## config.mk

```make
export PLATFORM = asap7
export DESIGN_NAME = fifo_write_arbiter
export DESIGN_NICKNAME = d
export VERILOG_FILES = /design/src/rtl/fifo_arb_pkg.sv /design/src/rtl/fifo_write_arbiter_rr_pick.sv /design/src/rtl/fifo_write_arbiter.sv
export SDC_FILE = /design/constraint.sdc
export NUM_CORES = 1
export LEC_CHECK = 0
export BUFFER_PORTS_ARGS = -buffer_cell BUFx4_ASAP7_75t_R
export CAP_MARGIN = 20
export CORE_MARGIN = 1
export CORE_UTILIZATION = 51
export CORNER = WC
export DETAILED_ROUTE_END_ITERATION = 8
export PLACE_DENSITY = 0.94
export SETUP_SLACK_MARGIN = 50.0
export SYNTH_ARGS = -nofsm -noshare
export SYNTH_HDL_FRONTEND = slang
export SYNTH_SLANG_ARGS = --single-unit
```

## constraint.sdc

```tcl
# times in ps, capacitances in fF
create_clock -name w_clk -period 770 [get_ports w_clk]
set_clock_uncertainty 15 [all_clocks]
set_input_delay 77 -clock w_clk [delete_from_list [all_inputs] [get_ports w_clk]]
set_output_delay 77 -clock w_clk [all_outputs]
set_load 10 [all_outputs]
```

## src/rtl/fifo_arb_pkg.sv

```systemverilog
// Shared types and default constants for the FIFO write arbiter.
// Imported by the arbiter top and by its round-robin picker.
package fifo_arb_pkg;

    typedef enum logic {
        IDLE  = 1'b0,
        BURST = 1'b1
    } arb_state_t;

    localparam int DEF_NUM_REQ    = 4;
    localparam int DEF_DATA_WIDTH = 8;
    localparam int DEF_MAX_BURST  = 4;

endpackage

```

## src/rtl/fifo_write_arbiter_rr_pick.sv

```systemverilog
// Round-robin search: the first valid index after i_last, with wrap.
// The search is purely combinational.
module rr_pick
    import fifo_arb_pkg::*;
#(
    parameter int N  = DEF_NUM_REQ,
    parameter int IW = $clog2(N)
) (
    input  logic [N-1:0]  i_valid,
    input  logic [IW-1:0] i_last,
    output logic          o_found,
    output logic [IW-1:0] o_index
);

    logic [IW:0] w_pos;

    // The loop runs from the farthest offset down to the nearest one.
    // The nearest valid requester is assigned last, so it wins.
    always_comb begin
        o_found = 1'b0;
        o_index = '0;
        w_pos   = '0;
        for (int k = N; k >= 1; k--) begin
            w_pos = {1'b0, i_last} + k[IW:0];
            if (w_pos >= (IW+1)'(N)) begin
                w_pos = w_pos - (IW+1)'(N);
            end
            if (i_valid[w_pos[IW-1:0]]) begin
                o_found = 1'b1;
                o_index = w_pos[IW-1:0];
            end
        end
    end

endmodule

```

## src/rtl/fifo_write_arbiter.sv

```systemverilog
// Arbitrates several requesters onto one FIFO write port.
// Each grant is a burst of up to MAX_BURST beats, served in round-robin order.
module fifo_write_arbiter
    import fifo_arb_pkg::*;
#(
    parameter int NUM_REQ    = DEF_NUM_REQ,
    parameter int DATA_WIDTH = DEF_DATA_WIDTH,
    parameter int MAX_BURST  = DEF_MAX_BURST,
    localparam int IW = $clog2(NUM_REQ),
    localparam int BW = $clog2(MAX_BURST) + 1
) (
    input  logic                          w_clk,
    input  logic                          w_rst,
    input  logic [NUM_REQ-1:0]            req_valid,
    input  logic [NUM_REQ*DATA_WIDTH-1:0] req_data,
    output logic [NUM_REQ-1:0]            req_ready,
    input  logic                          fifo_full,
    output logic                          fifo_w_en,
    output logic [DATA_WIDTH-1:0]         fifo_w_data,
    output logic [IW-1:0]                 grant_id,
    output logic                          busy
);

    arb_state_t    r_state;
    logic [IW-1:0] r_grant;
    logic [IW-1:0] r_last;
    logic [BW-1:0] r_beat;

    logic          w_found;
    logic [IW-1:0] w_pick;
    logic          w_burst;
    logic          w_gvalid;
    logic          w_wen;
    logic          w_last_beat;

    rr_pick #(
        .N  (NUM_REQ),
        .IW (IW)
    ) u_pick (
        .i_valid (req_valid),
        .i_last  (r_last),
        .o_found (w_found),
        .o_index (w_pick)
    );

    // Reset gates all outputs so an abandoned burst never writes.
    assign w_burst     = (r_state == BURST) && !w_rst;
    assign w_gvalid    = req_valid[r_grant];
    assign w_wen       = w_burst && w_gvalid && !fifo_full;
    assign w_last_beat = (r_beat == BW'(MAX_BURST - 1));

    assign fifo_w_en = w_wen;
    assign busy      = w_burst;
    assign grant_id  = r_grant;

    always_comb begin
        req_ready = '0;
        if (w_burst) begin
            req_ready[r_grant] = !fifo_full;
        end
    end

    always_comb begin
        fifo_w_data = '0;
        if (w_burst) begin
            fifo_w_data = req_data[r_grant*DATA_WIDTH +: DATA_WIDTH];
        end
    end

    always_ff @(posedge w_clk) begin
        if (w_rst) begin
            r_state <= IDLE;
            r_grant <= '0;
            r_last  <= IW'(NUM_REQ - 1);
            r_beat  <= '0;
        end else begin
            unique case (r_state)
                IDLE: begin
                    if (w_found) begin
                        r_grant <= w_pick;
                        r_beat  <= '0;
                        r_state <= BURST;
                    end
                end
                BURST: begin
                    if (!w_gvalid) begin
                        r_last  <= r_grant;
                        r_state <= IDLE;
                    end else if (!fifo_full) begin
                        r_beat <= r_beat + 1'b1;
                        if (w_last_beat) begin
                            r_last  <= r_grant;
                            r_state <= IDLE;
                        end
                    end
                end
                default: r_state <= IDLE;
            endcase
        end
    end

endmodule

```

==> flow_summary_export.csv, run 1 <==
group,metric,value,unit
run_status,status,"completed",
clock_network,cts_buffer_depth,2,
critical_path,worstPathRequired,678,ps
synthesis,synth_seq_cells,8,
placed_design,gp_congestion,0.484,
pwr,total_power,47.2,uW
pwr,leakagePower,0.278,uW
global_route,grt_overflow,0,
sta,relSlewSlack,23.8,%
floorplanning,core,26.9,sq um
routing,ant_nets,0,
clock_network,clk_latency,55,ps
layout,final_nets,223,
routing,route.m3.wl,155,um
routing,wl_per_cell,1.54,um
critical_path,critPathMaxStageDelay,148,ps
synthesis,syn-num-nets,180,
sta,max_freq,1.54,GHz
critical_path,end_kind,"output port",
min_path,min_path_cells,2,
sta,rsz0062_at_grt,"no",
routing,vias_per_cell,6.10,
floorplanning,dieHeight,7.30,um
layout,antenna-diode-count,0,
sta,drv_slew,0,
clock_network,ctsHoldBuffers,0,
placed_design,place.detailed.hpwl,286,um
pwr,pwr-share-seq,28.7,%
floorplanning,dieArea,53.2,sq um
clock_network,postCtsSetupBuffers,0,
critical_path,rr_startpoint,"grant_id[0]",
critical_path,start_kind,"register",
min_path,hp-start,"w_rst",
synthesis,synth_warnings,1,
synthesis,syn_area_per_cell,0.101,sq um
sta,hold_viol_final,0,
routing,wl,339,um
clock_network,cts_sinks,8,
routing,dr_total_vias,1343,
global_route,grt_max_degree,26,
critical_path,path_class,"register to output port",
floorplanning,initial_core_util,53.2,%
critical_path,ff2ff_path_depth,5,
synthesis,synth_area_leaders,"DFFHQNx1 16%, AO21x1 15%, AND2x2 11%, OA211x2 9.0%, BUFx2 7.1%",
routing,wl_m2,119,um
clock_network,cts_buffers,3,
layout,areaGrowthSynthToFinish,39.2,%
pwr,combPwrFrac,58.2,%
global_route,grtUsageTotal,8.03,%
routing,drtIter0Drc,22,
synthesis,synth_cell_type_count,25,
placed_design,io_buffers,54,
sta,tns,0,ps
floorplanning,rows,19,
layout,nFillCells,161,
clock_network,cts_root_buf,"BUFx2",
synthesis,syn-cell-area,14.3,sq um
sta,tightest_slew,244,ps
pwr,p_sw_share,38.9,%
synthesis,synthCells,141,
floorplanning,die_x,7.30,um
critical_path,rr_endpoint,"r_beat[1]",
layout,drive_above_1_share,58.8,%
routing,m4_length,52,um
synthesis,ys_seq_area_share,16.3,%
pwr,power_per_cell_area,2370,nW/um^2
min_path,hp-class,"input pin to register",
critical_path,cp_slowest_cell,"DFFHQNx1",
job,max_cap_violations,0,
routing,first_pass_iters,3,
pwr,switchingPower,18.4,uW
clock_network,cts-resized-gates,0,
critical_path,critical_path.max_fanout,15,
sta,timing.final.crit_share,84.1,%
pwr,p_clk_share,13.1,%
clock_network,cts_tree,"built",
global_route,grt_pass1_wl,551,um
pwr,vdd_drop_max,0.00122,V
global_route,first_global_vias,1335,
layout,seqCellArea,2.33,sq um
layout,multi_input_area,10.1,sq um
sta,setup_viol,0,
routing,drc_errors,0,
critical_path,crit_chain,"INVx1 > OA211x2 > OR4x1 > NOR2x2 > BUFx4",
synthesis,synth_top_area_share,16.3,%
sta,fin_crit,647,ps
synthesis,yosysTopAreaCell,"DFFHQNx1",
critical_path,r2r_slack,242,ps
clock_network,h-tree-depth,1,
min_path,worstHoldEndpoint,"r_last[0]",
pwr,internal_power,28.6,uW
critical_path,cp.arrival,555,ps
clock_network,clk_pin_slew,24,ps
routing,top_layer,"M5",
floorplanning,io_pins,55,
layout make-up:
type                    instances  area share [%]
well taps                      38            5.56
repair buffers                 54            27.7
clock buffers                   3            1.10
inverters                      15            3.44
multi-input cells             102            50.5
flip-flops and latches          8            11.7
per-stage QoR:
stage	worst slack (ps)	hold WS [ps]	instance area (sq um)	cells	utilization, %
3_3_place_gp	191	88.0	19.7	217	73.3
4_1_cts	124	55.2	19.9	220	74.1
3_5_place_dp	189	90.1	19.7	217	73.3
2_1_floorplan	281	70.8	14.3	141	-
6_report	123	55.3	19.9	220	74.1
5_1_grt	105	54.6	19.9	220	74.1
flip-flops by register name, summed over array words and instances (netlist names):
| register | flops |
|---|---|
| r_last | 2 |
| grant_id | 2 |
| r_state | 1 |
| r_beat | 3 |
cell usage after synthesis, drive strengths merged:
cell type  instances
AO21              25
OA31               2
OA211             11
AOI21              1
DFFHQN             8
OR3                3
AND3               5
OR2               12
AND2              18
NAND2              6
AND4               1
AO22               2
INV               15
BUF               16
OAI21              2
OA21               2
NOR2               6
AOI221             1
AO32               2
OR4                3
logic make-up (layout without fill, tap and decap cells):
kind of cell / count (synthesis) / after routing / synth area share [%]
AO/OA/AOI/OAI: 48 / 48 / 36.3
buffers and inverters: 31 / 72 / 13.4
flip-flops: 8 / 8 / 16.3
AND/OR/NAND/NOR: 54 / 54 / 34.0
routing by layer:
layer | GRT usage (%) | vias up
M2 | 17.4 | 677
M1 | - | 559
M5 | 2.24 | 0
M4 | 3.09 | 21
M6 | 0 | 0
M7 | 0 | -
M3 | 16.3 | 86
how the worst max path moves through the flow:
stage	slack (ps)	endpoint	depth (start not counted)	start
after floorplan	281	req_ready[0]	5	r_state
after global placement	191	fifo_w_en	5	grant_id[0]
after detailed placement	189	fifo_w_en	5	grant_id[0]
after CTS	124	fifo_w_en	5	grant_id[0]
after global routing	105	fifo_w_en	5	grant_id[0]
final	123	fifo_w_en	5	grant_id[0]
cell usage in the layout, fill, tap and decap left out, types with 3 or more instances in the layout:
cell / n
BUFx4: 54
AO21x1: 25
AND2x2: 18
INVx1: 13
OR2x2: 11
OA211x2: 11
DFFHQNx1: 8
NAND2x1: 6
AND3x1: 5
NOR2x1: 5
OR4x1: 3
OR3x1: 3
BUFx2: 3
power groups by stage:
| stage | logic [uW] | registers, uW | clock network [uW] |
|---|---|---|---|
| detailed placement | 27.5 | 13.9 | 0 |
| floorplan | 22.8 | 12.3 | 0 |
| finish | 27.5 | 13.6 | 6.19 |
| global route | 28.5 | 13.7 | 6.68 |
| CTS | 27.6 | 13.6 | 6.36 |
| global placement | 27.1 | 13.8 | 0 |
worst max-delay path, delay by kind of cell, from the launching register on:
kind                   cells  cell delay [ps]
buffers and inverters      2              150
DFF                        1              148
and+or+nand+nor            2              107
AOI/OAI and AO/OA          1               93
(Power assumes the default switching activity.)
==> run 2, diff against run 1 <==
CORE_UTILIZATION = 47   (was 51)
PLACE_DENSITY = 0.89   (was 0.94)
clock period = 645 ps   (was 770 ps; I/O delays follow)
==> flow_summary_export.csv, run 2 (synthesized netlist as in run 1, its figures left out) <==
group,metric,value,unit
run_status,status,"completed",
clock_network,cts-resized-gates,0,
layout,largest_register_ffs,3,
sta,max_freq,1.72,GHz
critical_path,end_kind,"output port",
routing,dr_total_vias,1388,
clock_network,cts_buffer_depth,2,
sta,tightest_slew,110,ps
global_route,grtUsageTotal,7.95,%
pwr,p_sw_share,39.4,%
clock_network,cts_sinks,8,
clock_network,ctsHoldBuffers,0,
sta,relSlewSlack,65.6,%
layout,layout_common_cells,"54 x BUFx4, 25 x AO21x1, 18 x AND2x2",
layout,seqCellArea,2.33,sq um
layout,nFillCells,178,
critical_path,worstPathRequired,566,ps
global_route,grt_overflow,0,
sta,rsz0062_at_grt,"no",
floorplanning,io_pins,55,
floorplanning,rows,20,
pwr,pwr-share-seq,25.7,%
layout,antenna-diode-count,0,
layout,drive_above_1_share,59.2,%
routing,drtIter0Drc,30,
clock_network,postCtsSetupBuffers,0,
routing,first_pass_iters,3,
pwr,p_clk_share,13.5,%
pwr,leakagePower,0.280,uW
pwr,combPwrFrac,60.9,%
placed_design,pre_cts_ws,135,ps
sta,setup_viol,0,
routing,vias_per_cell,6.20,
floorplanning,core,29.5,sq um
placed_design,io_buffers,54,
floorplanning,initial_core_util,48.6,%
routing,ant_nets,0,
sta,timing.final.crit_share,89.9,%
routing,drc_errors,0,
layout,final_nets,225,
critical_path,critical_path.max_fanout,19,
pwr,switchingPower,22.4,uW
sta,tns,0,ps
clock_network,cts_tree,"built",
routing,wl_per_cell,1.62,um
global_route,grt_max_degree,20,
sta,hold_viol_final,0,
pwr,vdd_drop_max,0.00162,V
placed_design,gp_congestion,0.477,
clock_network,clk_pin_slew,26,ps
layout,multi_input_area,10.1,sq um
floorplanning,dieArea,56.5,sq um
pwr,total_power,56.9,uW
critical_path,cp.arrival,501,ps
global_route,first_global_vias,1318,
min_path,hp-class,"input pin to register",
sta,fin_ws,64.8,ps
critical_path,start_kind,"register",
layout,final_common_cell,"BUFx4",
pwr,internal_power,34.2,uW
placed_design,place.detailed.hpwl,294,um
sta,fin_crit,580,ps
critical_path,path_class,"register to output port",
layout,top_register,"r_beat",
sta,holdWs,43.2,ps
clock_network,h-tree-depth,1,
clock_network,clk_latency,56,ps
sta,drv_slew,0,
job,max_cap_violations,0,
routing,wl,362,um
pwr,power_per_cell_area,2830,nW/um^2
global_route,grt_pass1_wl,599,um
floorplanning,dieHeight,7.52,um
clock_network,cts_buffers,3,
layout,areaGrowthSynthToFinish,40.7,%
clock_network,cts_root_buf,"BUFx2",
floorplanning,die_x,7.52,um
[run 2: cell count changes in the layout (fill, tap and decap cells not counted), sizes merged]
cell  before  now
BUF       57   59
[run 2: per-layer routing]
| metal | global-route usage [%] | up-vias | wire length [um] |
|---|---|---|---|
| M1 | - | 563 | - |
| M2 | 18.3 | 707 | 131 |
| M3 | 15.2 | 97 | 163 |
| M4 | 2.30 | 21 | 47 |
| M5 | 3.01 | 0 | 20 |
| M6 | 0 | 0 | 0 |
| M7 | 0 | - | 0 |
[run 2: through the flow]
| stage | area, sq um | utilization, % | instances |
|---|---|---|---|
| after global placement | 19.9 | 67.6 | 221 |
| after CTS | 20.1 | 68.3 | 224 |
| after detailed placement | 19.9 | 67.6 | 221 |
| final | 20.1 | 68.3 | 224 |
| after floorplan | 14.3 | - | 141 |
| after global routing | 20.1 | 68.3 | 224 |
[run 2: final timing paths]
path,slack (ps),cells past startpoint,from,endpoint
setup / recovery,65,6,grant_id[1],fifo_w_en
hold / removal,43,2,w_rst,r_last[0]
setup reg to reg,173,6,grant_id[1],r_beat[1]
hold reg to reg,91,2,r_beat[2],r_beat[2]
[run 2: cell type report]
| cell class | count | share of cell area, % |
|---|---|---|
| clock buffer | 3 | 1.09 |
| inverter | 15 | 3.41 |
| multi-input combinational | 102 | 50.0 |
| sequential | 8 | 11.6 |
| tap | 40 | 5.80 |
| timing repair buffer | 56 | 28.1 |
[run 2: power by group through the flow]
stage	Clock [uW]	Sequential, uW	Combinational (uW)
after floorplan	0	14.6	27.2
after global placement	0	14.9	34.3
after detailed placement	0	15.0	34.6
after CTS	7.85	14.6	34.7
after global routing	8.36	14.7	36.0
final	7.67	14.6	34.6
[run 2: critical path, cell delays in order, from the launching register on]
cell and delay (ps):
DFFHQNx1 108, BUFx2 83, NAND2x1 23, OA211x2 58, OR4x1 80, NOR2x2 28, BUFx4 58
==> run 3, diff against run 2 <==
CORE_UTILIZATION = 53   (was 47)
CTS_BUF_LIST = BUFx8_ASAP7_75t_R   (was default)
PLACE_DENSITY = 0.95   (was 0.89)
clock period = 690 ps   (was 645 ps; I/O delays follow)
==> flow_summary_export.csv, run 3 (synthesized netlist as in run 1, its figures left out) <==
group,metric,value,unit
critical_path,crit_chain,"INVx2 > OA211x2 > OR4x1 > NOR2x2 > BUFx4",
layout,final_common_cell,"BUFx4",
pwr,total_power,61.6,uW
critical_path,cp.arrival,516,ps
critical_path,crit_buf_inv,2,
pwr,p_sw_share,34.7,%
layout,nFillCells,138,
sta,setup_viol,0,
clock_network,clk_latency,59,ps
routing,wl_per_cell,1.66,um
clock_network,h-tree-depth,1,
critical_path,path_class,"register to output port",
global_route,grt_max_degree,26,
sta,fin_crit,600,ps
clock_network,cts_root_buf,"BUFx8",
sta,timing.final.crit_share,86.9,%
min_path,hp-class,"input pin to register",
critical_path,end_kind,"output port",
pwr,p_clk_share,25.3,%
floorplanning,io_pins,55,
critical_path,setup.worst_path.start,"grant_id[0]",
clock_network,clk_pin_slew,16,ps
sta,drv_slew,0,
routing,first_pass_iters,2,
placed_design,io_buffers,54,
floorplanning,dieHeight,7.19,um
min_path,hp-start,"w_rst",
layout,areaGrowthSynthToFinish,41.2,%
global_route,first_global_vias,1330,
floorplanning,rows,18,
clock_network,cts_tree,"built",
sta,relSlewSlack,47.4,%
critical_path,start_kind,"register",
sta,rsz0062_at_grt,"no",
critical_path,critPathMaxStageDelay,145,ps
routing,drc_errors,0,
critical_path,rr_endpoint,"r_beat[1]",
pwr,power_per_cell_area,3050,nW/um^2
global_route,grtUsageTotal,8.76,%
layout,largest_register_ffs,3,
routing,ant_nets,0,
critical_path,endpoint,"fifo_w_en",
placed_design,gp_congestion,0.478,
clock_network,cts_sinks,8,
floorplanning,core,24.9,sq um
run_status,status,"completed",
critical_path,worstPathRequired,606,ps
sta,tightest_slew,168,ps
job,max_cap_violations,0,
clock_network,cts_buffers,3,
routing,dr_total_vias,1364,
layout,drive_above_1_share,59.9,%
sta,tns,0,ps
clock_network,cts_buffer_depth,2,
critical_path,rr_startpoint,"grant_id[0]",
critical_path,ff2ff_path_depth,5,
routing,vias_per_cell,6.26,
critical_path,cp_slowest_cell,"DFFHQNx1",
layout,final_nets,223,
layout,antenna-diode-count,0,
pwr,vdd_drop_max,0.00139,V
floorplanning,initial_core_util,57.4,%
pwr,leakagePower,0.286,uW
critical_path,cp_top_family,"flip-flops",
routing,drtIter0Drc,14,
pwr,internal_power,40.0,uW
floorplanning,die_x,7.19,um
global_route,grt_overflow,0,
global_route,grt_pass1_wl,583,um
floorplanning,dieArea,51.8,sq um
pwr,switchingPower,21.4,uW
routing,wl,361,um
sta,max_freq,1.67,GHz
critical_path,path_depth,5,
layout,layout_common_cells,"54 x BUFx4, 25 x AO21x1, 18 x AND2x2",
layout,top_register,"r_beat",
placed_design,place.detailed.hpwl,290,um
critical_path,r2r_slack,204,ps
pwr,pwr-share-seq,24.9,%
critical_path,critical_path.max_fanout,15,
sta,hold_viol_final,0,
pwr,combPwrFrac,49.8,%
==> run 3: cell count changes in the layout (fill, tap and decap cells not counted) <==
| cell | previous run | this run |
|---|---|---|
| INVx2 | 2 | 3 |
| BUFx8 | 0 | 3 |
| INVx1 | 13 | 12 |
| DFFHQNx1 | 8 | 7 |
| DFFHQNx2 | 0 | 1 |
| BUFx2 | 5 | 0 |
==> run 3: through the flow <==
step           cell area (sq um)  hold slack (ps)  utilization (%)  cells  setup WS, ps
2_1_floorplan               14.3             62.8                -    141           209
3_3_place_gp                19.6             88.8             78.8    215           124
3_5_place_dp                19.6             91.9             78.8    215           120
4_1_cts                     20.2             45.5             80.9    218          56.3
5_1_grt                     20.2             45.7             81.0    218          73.4
6_report                    20.2             45.4             81.0    218          90.3
==> run 3: area by class of cell <==
class | instances | area (sq um) | share of cell area (%)
Clock buffer | 3 | 0.525 | 2.60
Inverter | 15 | 0.700 | 3.47
Multi-Input combinational cell | 102 | 10.1 | 49.8
Sequential cell | 8 | 2.35 | 11.6
Tap cell | 36 | 1.05 | 5.20
Timing Repair Buffer | 54 | 5.51 | 27.3
==> run 3: worst min-delay path by stage <==
stage                     slack [ps]        end  cells past startpoint
after floorplan                   63  r_last[0]                      1
after global placement            89  r_beat[2]                      2
after detailed placement          92  r_beat[2]                      2
after CTS                         45  r_last[0]                      2
after global routing              46  r_last[0]                      2
final                             45  r_last[0]                      2
==> run 3: power groups by stage <==
| stage | Combinational [uW] | Clock, uW | Sequential [uW] |
|---|---|---|---|
| floorplan | 25.4 | 0 | 13.7 |
| global placement | 30.4 | 0 | 15.4 |
| detailed placement | 30.7 | 0 | 15.5 |
| CTS | 30.8 | 15.6 | 15.3 |
| global route | 31.8 | 16.2 | 15.6 |
| finish | 30.7 | 15.6 | 15.4 |
==> run 3: routing by layer <==
metal	share of wire [%]	track usage (%)	wire, um	vias up
M7	0	0	0	-
M2	34	19.1	124	683
M4	15	3.28	55	23
M3	46	17.1	166	99
M1	-	-	-	559
M5	3.9	3.18	14	0
M6	0	0	0	0
==> run 3: what timing repair did <==
item,in CTS,in global routing
hold buffers,0,0
endpoints found under the setup margin,0,9
setup buffers,0,0
resized for setup,0,2
